==> src/rtl/sr_cond_pkg.sv <==
// Shared types and limits for the SR input conditioner and its debounce channels.
package sr_cond_pkg;

  typedef enum logic [1:0] {
    IDLE         = 2'd0,
    PRESS_WAIT   = 2'd1,
    HELD         = 2'd2,
    RELEASE_WAIT = 2'd3
  } deb_state_t;

  localparam int MIN_SYNC_STAGES = 2;
  localparam int MIN_DEBOUNCE    = 2;

endpackage

==> src/rtl/debounce_channel.sv <==
// One button channel: synchroniser chain followed by a press/release debounce FSM.
// fire_o is high in the cycle whose closing edge moves the FSM into HELD.
module debounce_channel
  import sr_cond_pkg::*;
#(
  parameter int SYNC_STAGES     = 2,
  parameter int DEBOUNCE_CYCLES = 16
) (
  input  logic clk,
  input  logic nReset,
  input  logic raw_i,
  output logic fire_o,
  output logic level_o
);

  localparam int CW = $clog2(DEBOUNCE_CYCLES);
  localparam logic [CW-1:0] CNT_ZERO = {CW{1'b0}};
  localparam logic [CW-1:0] CNT_ONE  = CW'(1);
  localparam logic [CW-1:0] CNT_MAX  = CW'(DEBOUNCE_CYCLES - 1);

  if (SYNC_STAGES < MIN_SYNC_STAGES) begin : g_bad_sync
    $error("SYNC_STAGES must be at least %0d", MIN_SYNC_STAGES);
  end
  if (DEBOUNCE_CYCLES < MIN_DEBOUNCE) begin : g_bad_debounce
    $error("DEBOUNCE_CYCLES must be at least %0d", MIN_DEBOUNCE);
  end

  logic [SYNC_STAGES-1:0] sync_q, sync_d;
  logic [CW-1:0]          cnt_q, cnt_d;
  deb_state_t             state_q, state_d;
  logic                   x_s;

  assign sync_d = {sync_q[SYNC_STAGES-2:0], raw_i};
  assign x_s    = sync_q[SYNC_STAGES-1];

  // State, counter and synchroniser registers.
  always_ff @(posedge clk or negedge nReset) begin
    if (!nReset) begin
      sync_q  <= {SYNC_STAGES{1'b0}};
      cnt_q   <= CNT_ZERO;
      state_q <= IDLE;
    end else begin
      sync_q  <= sync_d;
      cnt_q   <= cnt_d;
      state_q <= state_d;
    end
  end

  // Next state: any sample disagreeing with the pending change restarts the count.
  always_comb begin
    state_d = state_q;
    cnt_d   = cnt_q;
    case (state_q)
      IDLE: begin
        if (x_s) begin
          state_d = PRESS_WAIT;
          cnt_d   = CNT_ONE;
        end else begin
          cnt_d   = CNT_ZERO;
        end
      end
      PRESS_WAIT: begin
        if (!x_s) begin
          state_d = IDLE;
          cnt_d   = CNT_ZERO;
        end else if (cnt_q == CNT_MAX) begin
          state_d = HELD;
          cnt_d   = CNT_ZERO;
        end else begin
          cnt_d   = cnt_q + CNT_ONE;
        end
      end
      HELD: begin
        if (!x_s) begin
          state_d = RELEASE_WAIT;
          cnt_d   = CNT_ONE;
        end else begin
          cnt_d   = CNT_ZERO;
        end
      end
      RELEASE_WAIT: begin
        if (x_s) begin
          state_d = HELD;
          cnt_d   = CNT_ZERO;
        end else if (cnt_q == CNT_MAX) begin
          state_d = IDLE;
          cnt_d   = CNT_ZERO;
        end else begin
          cnt_d   = cnt_q + CNT_ONE;
        end
      end
      default: begin
        state_d = IDLE;
        cnt_d   = CNT_ZERO;
      end
    endcase
  end

  // Outputs decoded from the current state.
  always_comb begin
    level_o = 1'b0;
    fire_o  = 1'b0;
    if ((state_q == HELD) || (state_q == RELEASE_WAIT)) begin
      level_o = 1'b1;
    end else begin
      level_o = 1'b0;
    end
    if ((state_q == PRESS_WAIT) && x_s && (cnt_q == CNT_MAX)) begin
      fire_o = 1'b1;
    end else begin
      fire_o = 1'b0;
    end
  end

endmodule

==> src/rtl/sr_input_conditioner.sv <==
// Conditions the raw set/reset buttons into clean S/R pulses and debounced levels.
// Define SR_INTERLOCK_EN to suppress simultaneous S/R pulses and flag them on conflict.
module sr_input_conditioner
  import sr_cond_pkg::*;
#(
  parameter int SYNC_STAGES     = 2,
  parameter int DEBOUNCE_CYCLES = 16
) (
  input  logic clk,
  input  logic nReset,
  input  logic set_async,
  input  logic rst_async,
  output logic S,
  output logic R,
  output logic set_level,
  output logic rst_level,
  output logic conflict
);

  logic set_fire_s, rst_fire_s;
  logic s_q, s_d, r_q, r_d, conflict_q, conflict_d;

  debounce_channel #(
    .SYNC_STAGES    (SYNC_STAGES),
    .DEBOUNCE_CYCLES(DEBOUNCE_CYCLES)
  ) u_set (
    .clk    (clk),
    .nReset (nReset),
    .raw_i  (set_async),
    .fire_o (set_fire_s),
    .level_o(set_level)
  );

  debounce_channel #(
    .SYNC_STAGES    (SYNC_STAGES),
    .DEBOUNCE_CYCLES(DEBOUNCE_CYCLES)
  ) u_rst (
    .clk    (clk),
    .nReset (nReset),
    .raw_i  (rst_async),
    .fire_o (rst_fire_s),
    .level_o(rst_level)
  );

  // Pulse interlock: both channels qualifying together blocks both pulses.
  always_comb begin
    s_d        = set_fire_s;
    r_d        = rst_fire_s;
    conflict_d = 1'b0;
`ifdef SR_INTERLOCK_EN
    if (set_fire_s && rst_fire_s) begin
      s_d        = 1'b0;
      r_d        = 1'b0;
      conflict_d = 1'b1;
    end else begin
      conflict_d = 1'b0;
    end
`endif
  end

  // Registered pulse outputs.
  always_ff @(posedge clk or negedge nReset) begin
    if (!nReset) begin
      s_q        <= 1'b0;
      r_q        <= 1'b0;
      conflict_q <= 1'b0;
    end else begin
      s_q        <= s_d;
      r_q        <= r_d;
      conflict_q <= conflict_d;
    end
  end

  assign S        = s_q;
  assign R        = r_q;
  assign conflict = conflict_q;

endmodule

==> config.mk <==
export PLATFORM = asap7
export DESIGN_NAME = sr_input_conditioner
export DESIGN_NICKNAME = d
export VERILOG_FILES = /design/src/rtl/sr_cond_pkg.sv /design/src/rtl/debounce_channel.sv /design/src/rtl/sr_input_conditioner.sv
export SDC_FILE = /design/constraint.sdc
export NUM_CORES = 1
export LEC_CHECK = 0
export ABC_AREA = 1
export BUFFER_PORTS_ARGS = -buffer_cell BUFx2_ASAP7_75t_R
export CAP_MARGIN = 20
export CORE_MARGIN = 1
export CORE_UTILIZATION = 57
export CORNER = TC
export CTS_CLUSTER_SIZE = 30
export DETAILED_ROUTE_END_ITERATION = 12
export PLACE_DENSITY = 0.78
export SLEW_MARGIN = 10
export SYNTH_ARGS = -nofsm -noshare
export SYNTH_HDL_FRONTEND = slang
export SYNTH_HIERARCHICAL = 1
export SYNTH_MINIMUM_KEEP_SIZE = 0
export SYNTH_SLANG_ARGS = --single-unit
==> constraint.sdc <==
# times in ps, capacitances in fF
create_clock -name clk -period 330 [get_ports clk]
set_clock_uncertainty 20 [all_clocks]
set_input_delay 33 -clock clk [delete_from_list [all_inputs] [get_ports clk]]
set_output_delay 33 -clock clk [all_outputs]
set_load 10 [all_outputs]
==> impl_metrics.env, run 1 <==
export IMPL_post_route_period_util_pct=77.48
export IMPL_yosysMostFrequentCell="DFFASRHQNx1"
export IMPL_remaining_drc_errors=0
export IMPL_nets=125
export IMPL_tightest_slew_ps=77.36
export IMPL_grt_pass1_wl_um=324
export IMPL_startpoint_type="flip-flop"
export IMPL_wirelength_um=187
export IMPL_setup_viol=0
export IMPL_firstDrtPassIters=2
export IMPL_netlist_area_leader_share_pct=49.11
export IMPL_ys_ff_latch=18
export IMPL_vias=795
export IMPL_syn_to_final_growth_pct=20.77
export IMPL_status="finished clean"
export IMPL_fmax_ghz=3.911
export IMPL_layoutNonFillerInstCount=154
export IMPL_crit_path_max_fanout=5
export IMPL_cts_sinks=18
export IMPL_cts_root_buf="BUFx2"
export IMPL_diodes=0
export IMPL_min_path_type="in2async"
export IMPL_wl_per_cell_um=1.214
export IMPL_yosysUniqueCellTypes=20
export IMPL_p_leak_nw=9.739
export IMPL_timing_setup_tns_ps=0
export IMPL_finalPower_mw=0.09947
export IMPL_worstPathArrival_ps=203
export IMPL_ios=9
export IMPL_die_x_um=6.937
export IMPL_cts_buffers_inserted=3
export IMPL_fin_util_pct=75.23
export IMPL_drv_slew=0
export IMPL_initial_core_util_pct=62.29
export IMPL_drv_cap=0
export IMPL_via_per_inst=5.162
export IMPL_preCtsSetupSlack_ps=124.7
export IMPL_synthFlopType="DFFASRHQNx1"
export IMPL_path_class="reg2out"
export IMPL_netlist_top_cells_area="DFFASRHQNx1 (49%), NOR2x1 (7.6%), NAND2x1 (5.0%)"
export IMPL_post_cts_resized=0
export IMPL_postSynth_asyncResetShare_pct=100.0
export IMPL_relSlewSlack_pct=75.82
export IMPL_grt_setup_unrepaired="no"
export IMPL_synth_common_cells="DFFASRHQNx1 (18), NOR2x1 (12), NAND2x1 (8)"
export IMPL_syn_area_per_cell_sq_um=0.1561
export IMPL_gp_congestion=0.5076
export IMPL_vdd_drop_max_uv=2359
export IMPL_cts_path_max_buffers=2
export IMPL_synth_top_area_cell="DFFASRHQNx1"
export IMPL_netlist_instances=89
export IMPL_cts_tree="built"
export IMPL_track_usage_pct=5.284
export IMPL_dpl_cell_count=142
export IMPL_period_minus_slack_ps=255.7
export IMPL_dp_hpwl_um=136.8
export IMPL_syn_area_sq_um=13.90
export IMPL_setup_ws_ps=74.32
export IMPL_synth_warnings=34
export IMPL_fill_cells=117
export IMPL_grt_ovfl_total=0
export IMPL_port_buffers=7
export IMPL_layout_drive_gt1_share_pct=30.83
export IMPL_rows=17
export IMPL_end_kind="output port"
export IMPL_powerDensity_nw_per_um2=5928
export IMPL_route_antenna_remaining_nets=0
export IMPL_grt_pass1_vias=749
export IMPL_die_h_um=6.937
export IMPL_required_ps=277
export IMPL_core_area_sq_um=22.31
export IMPL_grt_max_degree=19
export IMPL_clk_latency_ps=46
export IMPL_finalHoldViolations=0
export IMPL_drt_iter0_drc=19
export IMPL_synth_seq_area_share_pct=49.11
export IMPL_dieArea_sq_um=48.12
export IMPL_clk_pin_slew_worst_paths_ps=32
export IMPL_cts_htree_levels=1
==> critical path: stages (launching register included) <==
cell	delay [ps]
DFFASRHQNx1	86
INVx1	27
BUFx2	43
==> layout make-up <==
type,instances,area [sq um],area share [%]
clock buffers,4,0.3937,2.346
inverters,12,0.6707,3.997
multi-input cells,52,5.978,35.62
flip-flops and latches,18,6.823,40.66
well taps,34,0.9914,5.908
tie cells,19,0.8311,4.952
repair buffers,15,1.094,6.516
==> report_power, final <==
part | total, mW | switching, mW | internal (mW)
sequential | 0.0466 | 0.00316 | 0.0434
clock | 0.0400 | 0.0205 | 0.0195
combinational | 0.0128 | 0.00774 | 0.00507
==> per-stage QoR <==
| stage | cell area, sq um | hold slack [ps] |
|---|---|---|
| 5_1_grt | 16.78 | 1.666 |
| 4_1_cts | 16.78 | 0.5207 |
| 3_3_place_gp | 15.80 | 18.49 |
| 6_report | 16.78 | 1.621 |
| 2_1_floorplan | 14.55 | -8.163 |
| 3_5_place_dp | 15.80 | 18.51 |
==> cell usage in the layout (no fill, tap or decap), drive strengths merged <==
master     instances
AO21               2
XOR2               4
NOR3               4
TIEHI             18
OAI21              6
TIELO              1
AOI21              4
NAND2             10
INV               12
NAND3              4
NOR2              14
BUF               19
OA21               2
AND2               2
DFFASRHQN         18
==> registers in the layout (all words and copies together) (netlist names) <==
register and cells:
u_set/sync_q 2, u_set/state_q 2, u_set/cnt_q 4, u_rst/state_q 2, u_rst/cnt_q 4, S 1, u_rst/sync_q 2, R 1
==> kinds of logic (layout without fill, tap and decap cells) <==
| kind of cell | count (synthesis) | after routing | synth area share, % |
|---|---|---|---|
| buffers and inverters | 15 | 31 | 6.611 |
| and+or+nand+nor | 34 | 34 | 27.28 |
| AOI/OAI and AO/OA | 14 | 14 | 11.12 |
| other | 4 | 19 | 1.259 |
| xor gates and xnor gates | 4 | 4 | 4.617 |
| DFF | 18 | 18 | 49.11 |
==> metal layers <==
layer  up-vias  wire length (um)  track usage (%)
M7           -                 0                0
M1         312                 -                -
M4           8                13            1.869
M2         436                71            11.19
M6           0                 0                0
M5           0                 5            2.342
M3          39                96            10.52
==> what timing repair did <==
item / CTS / global route
hold buffers: 8 / 0
endpoints found under the hold margin: 20 / 0
setup buffers: 0 / 0
==> path summary, 6_finish.rpt <==
| check | start | to | slack [ps] | cells past startpoint |
|---|---|---|---|---|
| max | u_set/state_q[1] | set_level | 74 | 2 |
| min | nReset | S | 2 | 3 |
| max reg2reg | u_set/cnt_q[0] | u_set/state_q[0] | 118 | 3 |
| min reg2reg | u_rst/sync_q[0] | u_rst/sync_q[1] | 27 | 1 |
| max in group asynchronous | nReset | u_rst/cnt_q[3] | 265 | 3 |
| min in group clk | set_async | u_set/sync_q[0] | 14 | 4 |
(Power assumes the default switching activity.)
==> inputs of run 2 (changes only) <==
==> constraint.sdc (replaced) <==
# times in ps, capacitances in fF
create_clock -name clk -period 250 [get_ports clk]
set_clock_uncertainty 20 [all_clocks]
set_input_delay 25 -clock clk [delete_from_list [all_inputs] [get_ports clk]]
set_output_delay 25 -clock clk [all_outputs]
set_load 10 [all_outputs]
==> impl_metrics.env, run 2 (synthesis results as in run 1) <==
export IMPL_post_cts_resized=0
export IMPL_gp_congestion=0.5028
export IMPL_cts_htree_levels=1
export IMPL_dp_hpwl_um=134.8
export IMPL_whs_path_depth=4
export IMPL_fmax_ghz=4.176
export IMPL_ios=9
export IMPL_powerDensity_nw_per_um2=7638
export IMPL_rr_worst_depth=3
export IMPL_max_stage_delay_ps=80
export IMPL_worstPathArrival_ps=194
export IMPL_path_class="reg2out"
export IMPL_rows=17
export IMPL_top_regs="u_rst/cnt_q x4, u_set/cnt_q x4"
export IMPL_required_ps=205
export IMPL_fin_hold_ws_ps=5.239
export IMPL_vias=838
export IMPL_status="finished clean"
export IMPL_critPathSlowestCell="DFFASRHQNx1"
export IMPL_grt_max_degree=19
export IMPL_finalPower_mw=0.1314
export IMPL_end_kind="output port"
export IMPL_relSlewSlack_pct=75.25
export IMPL_clk_pin_slew_worst_paths_ps=33
export IMPL_grt_m3_usage_pct=8.974
export IMPL_wirelength_um=184
export IMPL_cts_buffers_inserted=3
export IMPL_layout_drive_gt1_share_pct=33.60
export IMPL_die_x_um=6.937
export IMPL_mostFrequentLayoutCells="BUFx2 (19), DFFASRHQNx1 (18), TIEHIx1 (18)"
export IMPL_min_path_type="in2reg"
export IMPL_remaining_drc_errors=0
export IMPL_nets=130
export IMPL_dpl_cell_count=142
export IMPL_cts_tree="built"
export IMPL_startpoint_type="flip-flop"
export IMPL_core_area_sq_um=22.31
export IMPL_tightest_slew_ps=79.21
export IMPL_cts_path_max_buffers=2
export IMPL_grt_busiest_layer="M2"
export IMPL_dieArea_sq_um=48.12
export IMPL_wl_per_cell_um=1.157
export IMPL_m4_usage_pct=1.954
export IMPL_drv_slew=0
export IMPL_m2_usage_pct=12.03
export IMPL_initial_core_util_pct=62.29
export IMPL_setup_viol=0
export IMPL_post_route_period_util_pct=95.78
export IMPL_route_antenna_remaining_nets=0
export IMPL_via_per_inst=5.270
export IMPL_grt_ovfl_total=0
export IMPL_period_minus_slack_ps=239.4
export IMPL_cts_root_buf="BUFx2"
export IMPL_drt_iter0_drc=11
export IMPL_timing_setup_tns_ps=0
export IMPL_die_h_um=6.937
export IMPL_cts_sinks=18
export IMPL_port_buffers=7
export IMPL_grt_setup_unrepaired="no"
export IMPL_firstDrtPassIters=2
export IMPL_layoutNonFillerInstCount=159
export IMPL_layout_commonest_cell="BUFx2"
export IMPL_track_usage_pct=5.079
export IMPL_finalHoldViolations=0
export IMPL_crit_path_max_fanout=5
export IMPL_vdd_drop_max_uv=3607
export IMPL_syn_to_final_growth_pct=23.82
export IMPL_grt_pass1_wl_um=312
export IMPL_drv_cap=0
export IMPL_crit_path_cell_trace="INVx1 > BUFx2"
export IMPL_p_leak_nw=10.64
export IMPL_diodes=0
export IMPL_grt_pass1_vias=731
export IMPL_clk_latency_ps=46
run 2: final cells by class:
cell class,instances,area (sq um)
tie,19,0.8311
inverter,12,0.6707
clock buffer,4,0.3937
multi-input combinational,52,5.978
tap,34,0.9914
fill,95,5.103
sequential,18,6.823
timing repair buffer,20,1.516
run 2: layer usage:
layer  wire (um)  vias to the layer above
M5             5                        0
M3            88                       46
M2            71                      461
M4            19                        9
M1             -                      322
M6             0                        0
M7             0                        -
run 2: critical path, delay by kind of cell, from the launching register on:
family / cells / cell delay (ps)
buffers and inverters: 2 / 68
flip-flops: 1 / 80
run 2: repair_timing:
item                                    in CTS  in global routing
hold endpoints to repair                    20                  0
setup buffers                                0                  4
endpoints found under the setup margin       0                  2
hold buffers                                 9                  0
run 2: per-stage QoR:
| step | setup WS, ps | utilization, % | area, sq um |
|---|---|---|---|
| after floorplan | 24.97 | - | 14.55 |
| after global placement | 44.93 | 70.85 | 15.80 |
| after detailed placement | 44.30 | 70.85 | 15.80 |
| after CTS | 1.309 | 75.56 | 16.85 |
| after global routing | 3.521 | 77.12 | 17.20 |
| final | 10.55 | 77.12 | 17.20 |
run 2: power by group:
| group | switching [mW] | leakage, nW | total, mW | internal, mW |
|---|---|---|---|---|
| Clock | 0.0269 | 0.443 | 0.0526 | 0.0258 |
| Combinational | 0.0103 | 7.36 | 0.0172 | 0.00689 |
| Sequential | 0.00420 | 2.84 | 0.0616 | 0.0574 |
| Total | 0.0414 | 10.6 | 0.131 | 0.0900 |
run 2: path summary, 6_finish.rpt:
check                                   end              from  slack (ps)
max in group asynchronous    u_rst/cnt_q[1]            nReset         177
max                               rst_level  u_rst/state_q[1]          11
min in group asynchronous                 S            nReset           8
min                         u_set/sync_q[0]         set_async           5
max reg2reg                u_rst/state_q[0]    u_rst/cnt_q[0]          36
min reg2reg                 u_rst/sync_q[1]   u_rst/sync_q[0]          27
==> inputs of run 3 (changes only) <==
--- a/config.mk
+++ b/config.mk
@@ -5,11 +5,10 @@
 export SDC_FILE = /design/constraint.sdc
 export NUM_CORES = 1
 export LEC_CHECK = 0
-export ABC_AREA = 1
 export BUFFER_PORTS_ARGS = -buffer_cell BUFx2_ASAP7_75t_R
 export CAP_MARGIN = 20
 export CORE_MARGIN = 1
-export CORE_UTILIZATION = 57
+export CORE_UTILIZATION = 56
 export CORNER = TC
 export CTS_CLUSTER_SIZE = 30
 export DETAILED_ROUTE_END_ITERATION = 12
==> impl_metrics.env, run 3 <==
export IMPL_status="finished clean"
export IMPL_cts_htree_levels=1
export IMPL_gp_congestion=0.4778
export IMPL_r2r_start="u_rst/cnt_q[0]"
export IMPL_min_path_type="in2reg"
export IMPL_cts_root_buf="BUFx2"
export IMPL_syn_to_final_growth_pct=28.09
export IMPL_wl_m4_um=13
export IMPL_route_antenna_remaining_nets=0
export IMPL_clk_latency_ps=45
export IMPL_top_regs="u_rst/cnt_q x4, u_set/cnt_q x4"
export IMPL_netlist_area_leader_share_pct=62.32
export IMPL_powerDensity_nw_per_um2=9024
export IMPL_synth_common_cells="DFFASRHQNx1 (18), INVx1 (8), AND4x1 (4), OA21x2 (4), XOR2x2 (4)"
export IMPL_period_minus_slack_ps=222.3
export IMPL_port_buffers=7
export IMPL_end_kind="output port"
export IMPL_fill_cells=99
export IMPL_grt_pass1_wl_um=274
export IMPL_remaining_drc_errors=0
export IMPL_setup_ws_ps=27.70
export IMPL_syn_area_per_cell_sq_um=0.1685
export IMPL_fmax_ghz=4.498
export IMPL_die_h_um=6.421
export IMPL_relSlewSlack_pct=75.63
export IMPL_dpl_cell_count=118
export IMPL_power_share_sequential_pct=48.6
export IMPL_yosysUniqueCellTypes=19
export IMPL_worstPathArrival_ps=177
export IMPL_post_cts_resized=0
export IMPL_layout_drive_gt1_share_pct=36.36
export IMPL_yosysMostFrequentCell="DFFASRHQNx1"
export IMPL_die_x_um=6.421
export IMPL_nets=104
export IMPL_power_frac_clock_pct=40.5
export IMPL_netlist_instances=65
export IMPL_vias=674
export IMPL_initial_core_util_pct=57.95
export IMPL_postCtsSetupBuffers=0
export IMPL_core_area_sq_um=18.90
export IMPL_grt_ovfl_total=0
export IMPL_cts_buffers_inserted=3
export IMPL_finalHoldViolations=0
export IMPL_drv_cap=0
export IMPL_min_from="rst_async"
export IMPL_ios=9
export IMPL_tightest_slew_ps=77.98
export IMPL_preCtsSetupSlack_ps=41.20
export IMPL_diodes=0
export IMPL_timing_setup_tns_ps=0
export IMPL_cts_tree="built"
export IMPL_firstDrtPassIters=2
export IMPL_wl_per_cell_um=1.145
export IMPL_netlist_top_cells_area="DFFASRHQNx1 (62%), XOR2x2 (5.9%), AND4x1 (3.7%)"
export IMPL_mostFrequentLayoutCells="BUFx2 (19), DFFASRHQNx1 (18), TIEHIx1 (18)"
export IMPL_dp_hpwl_um=110.1
export IMPL_startpoint_type="flip-flop"
export IMPL_cts_sinks=18
export IMPL_rows=16
export IMPL_required_ps=205
export IMPL_synth_top_area_cell="DFFASRHQNx1"
export IMPL_cts_path_max_buffers=2
export IMPL_dieArea_sq_um=41.23
export IMPL_fin_util_pct=74.23
export IMPL_postSynth_asyncResetShare_pct=100.0
export IMPL_track_usage_pct=5.154
export IMPL_layout_commonest_cell="BUFx2"
export IMPL_switching_power_mw=0.03635
export IMPL_setup_viol=0
export IMPL_synth_seq_area_share_pct=62.32
export IMPL_path_class="reg2out"
export IMPL_wl_m3_um=76
export IMPL_wirelength_um=150
export IMPL_grt_setup_unrepaired="no"
export IMPL_netSwitchingFraction_pct=28.71
export IMPL_drv_slew=0
export IMPL_regArea_sq_um=6.823
export IMPL_ys_ff_latch=18
export IMPL_p_int_mw=0.09022
export IMPL_multi_input_area_sq_um=3.383
export IMPL_crit_path_max_fanout=3
export IMPL_ctsHoldBuffers=9
export IMPL_syn_area_sq_um=10.95
export IMPL_drt_m2_wl_um=56
export IMPL_drt_iter0_drc=9
export IMPL_combPwrFrac_pct=10.9
export IMPL_p_leak_nw=8.465
export IMPL_finalPower_mw=0.1266
export IMPL_synth_warnings=34
export IMPL_grt_pass1_vias=670
export IMPL_synthFlopType="DFFASRHQNx1"
export IMPL_via_per_inst=5.145
export IMPL_vdd_drop_max_uv=3476
export IMPL_startpoint="u_set/state_q[1]"
export IMPL_clk_pin_slew_worst_paths_ps=29
export IMPL_layoutNonFillerInstCount=131
export IMPL_post_route_period_util_pct=88.92
export IMPL_grt_max_degree=19
[run 3: routing by layer]
metal	GRT usage [%]	part of all wire [%]
M7	0	0
M6	0	0
M5	1.967	2.0
M4	1.818	8.7
M3	10.57	51
M2	10.91	37
[run 3: through the flow]
stage	hold slack, ps	instance area [sq um]
final	7.697	14.03
after global routing	5.474	14.03
after CTS	6.792	14.03
after detailed placement	10.71	12.98
after global placement	10.44	12.98
after floorplan	-16.16	11.61
[run 3: final timing paths]
path | slack (ps) | to | depth (start not counted)
max in group asynchronous | 175 | u_set/sync_q[0] | 4
min in group asynchronous | 10 | u_set/cnt_q[2] | 4
setup reg to reg | 36 | R | 3
hold reg to reg | 24 | u_rst/sync_q[1] | 1
hold / removal | 8 | u_rst/sync_q[0] | 4
setup / recovery | 28 | set_level | 2
[run 3: critical path, cell delays in order (launching register included)]
cell         delay [ps]
DFFASRHQNx1          74
INVx1                18
BUFx2                40
[run 3: cells by family after synthesis]
kind of cell | share of synthesized area (%)
other | 1.598
xor gates and xnor gates | 5.859
AOI/OAI and AO/OA | 5.859
and+or+nand+nor | 19.17
DFF | 62.32
buffers and inverters | 5.193
[run 3: cell type report]
type	instances	area share [%]
inverter	10	3.534
sequential	18	48.65
tap	32	6.653
timing repair buffer	16	8.316
multi-input combinational	32	24.12
tie	19	5.925
clock buffer	4	2.807
[run 3: power groups by stage]
stage          sequential, mW  clock (mW)  combinational, mW
2_1_floorplan          0.0631           0            0.00884
3_3_place_gp           0.0633           0             0.0112
3_5_place_dp           0.0634           0             0.0113
4_1_cts                0.0616      0.0513             0.0136
5_1_grt                0.0617      0.0539             0.0146
6_report               0.0616      0.0512             0.0138
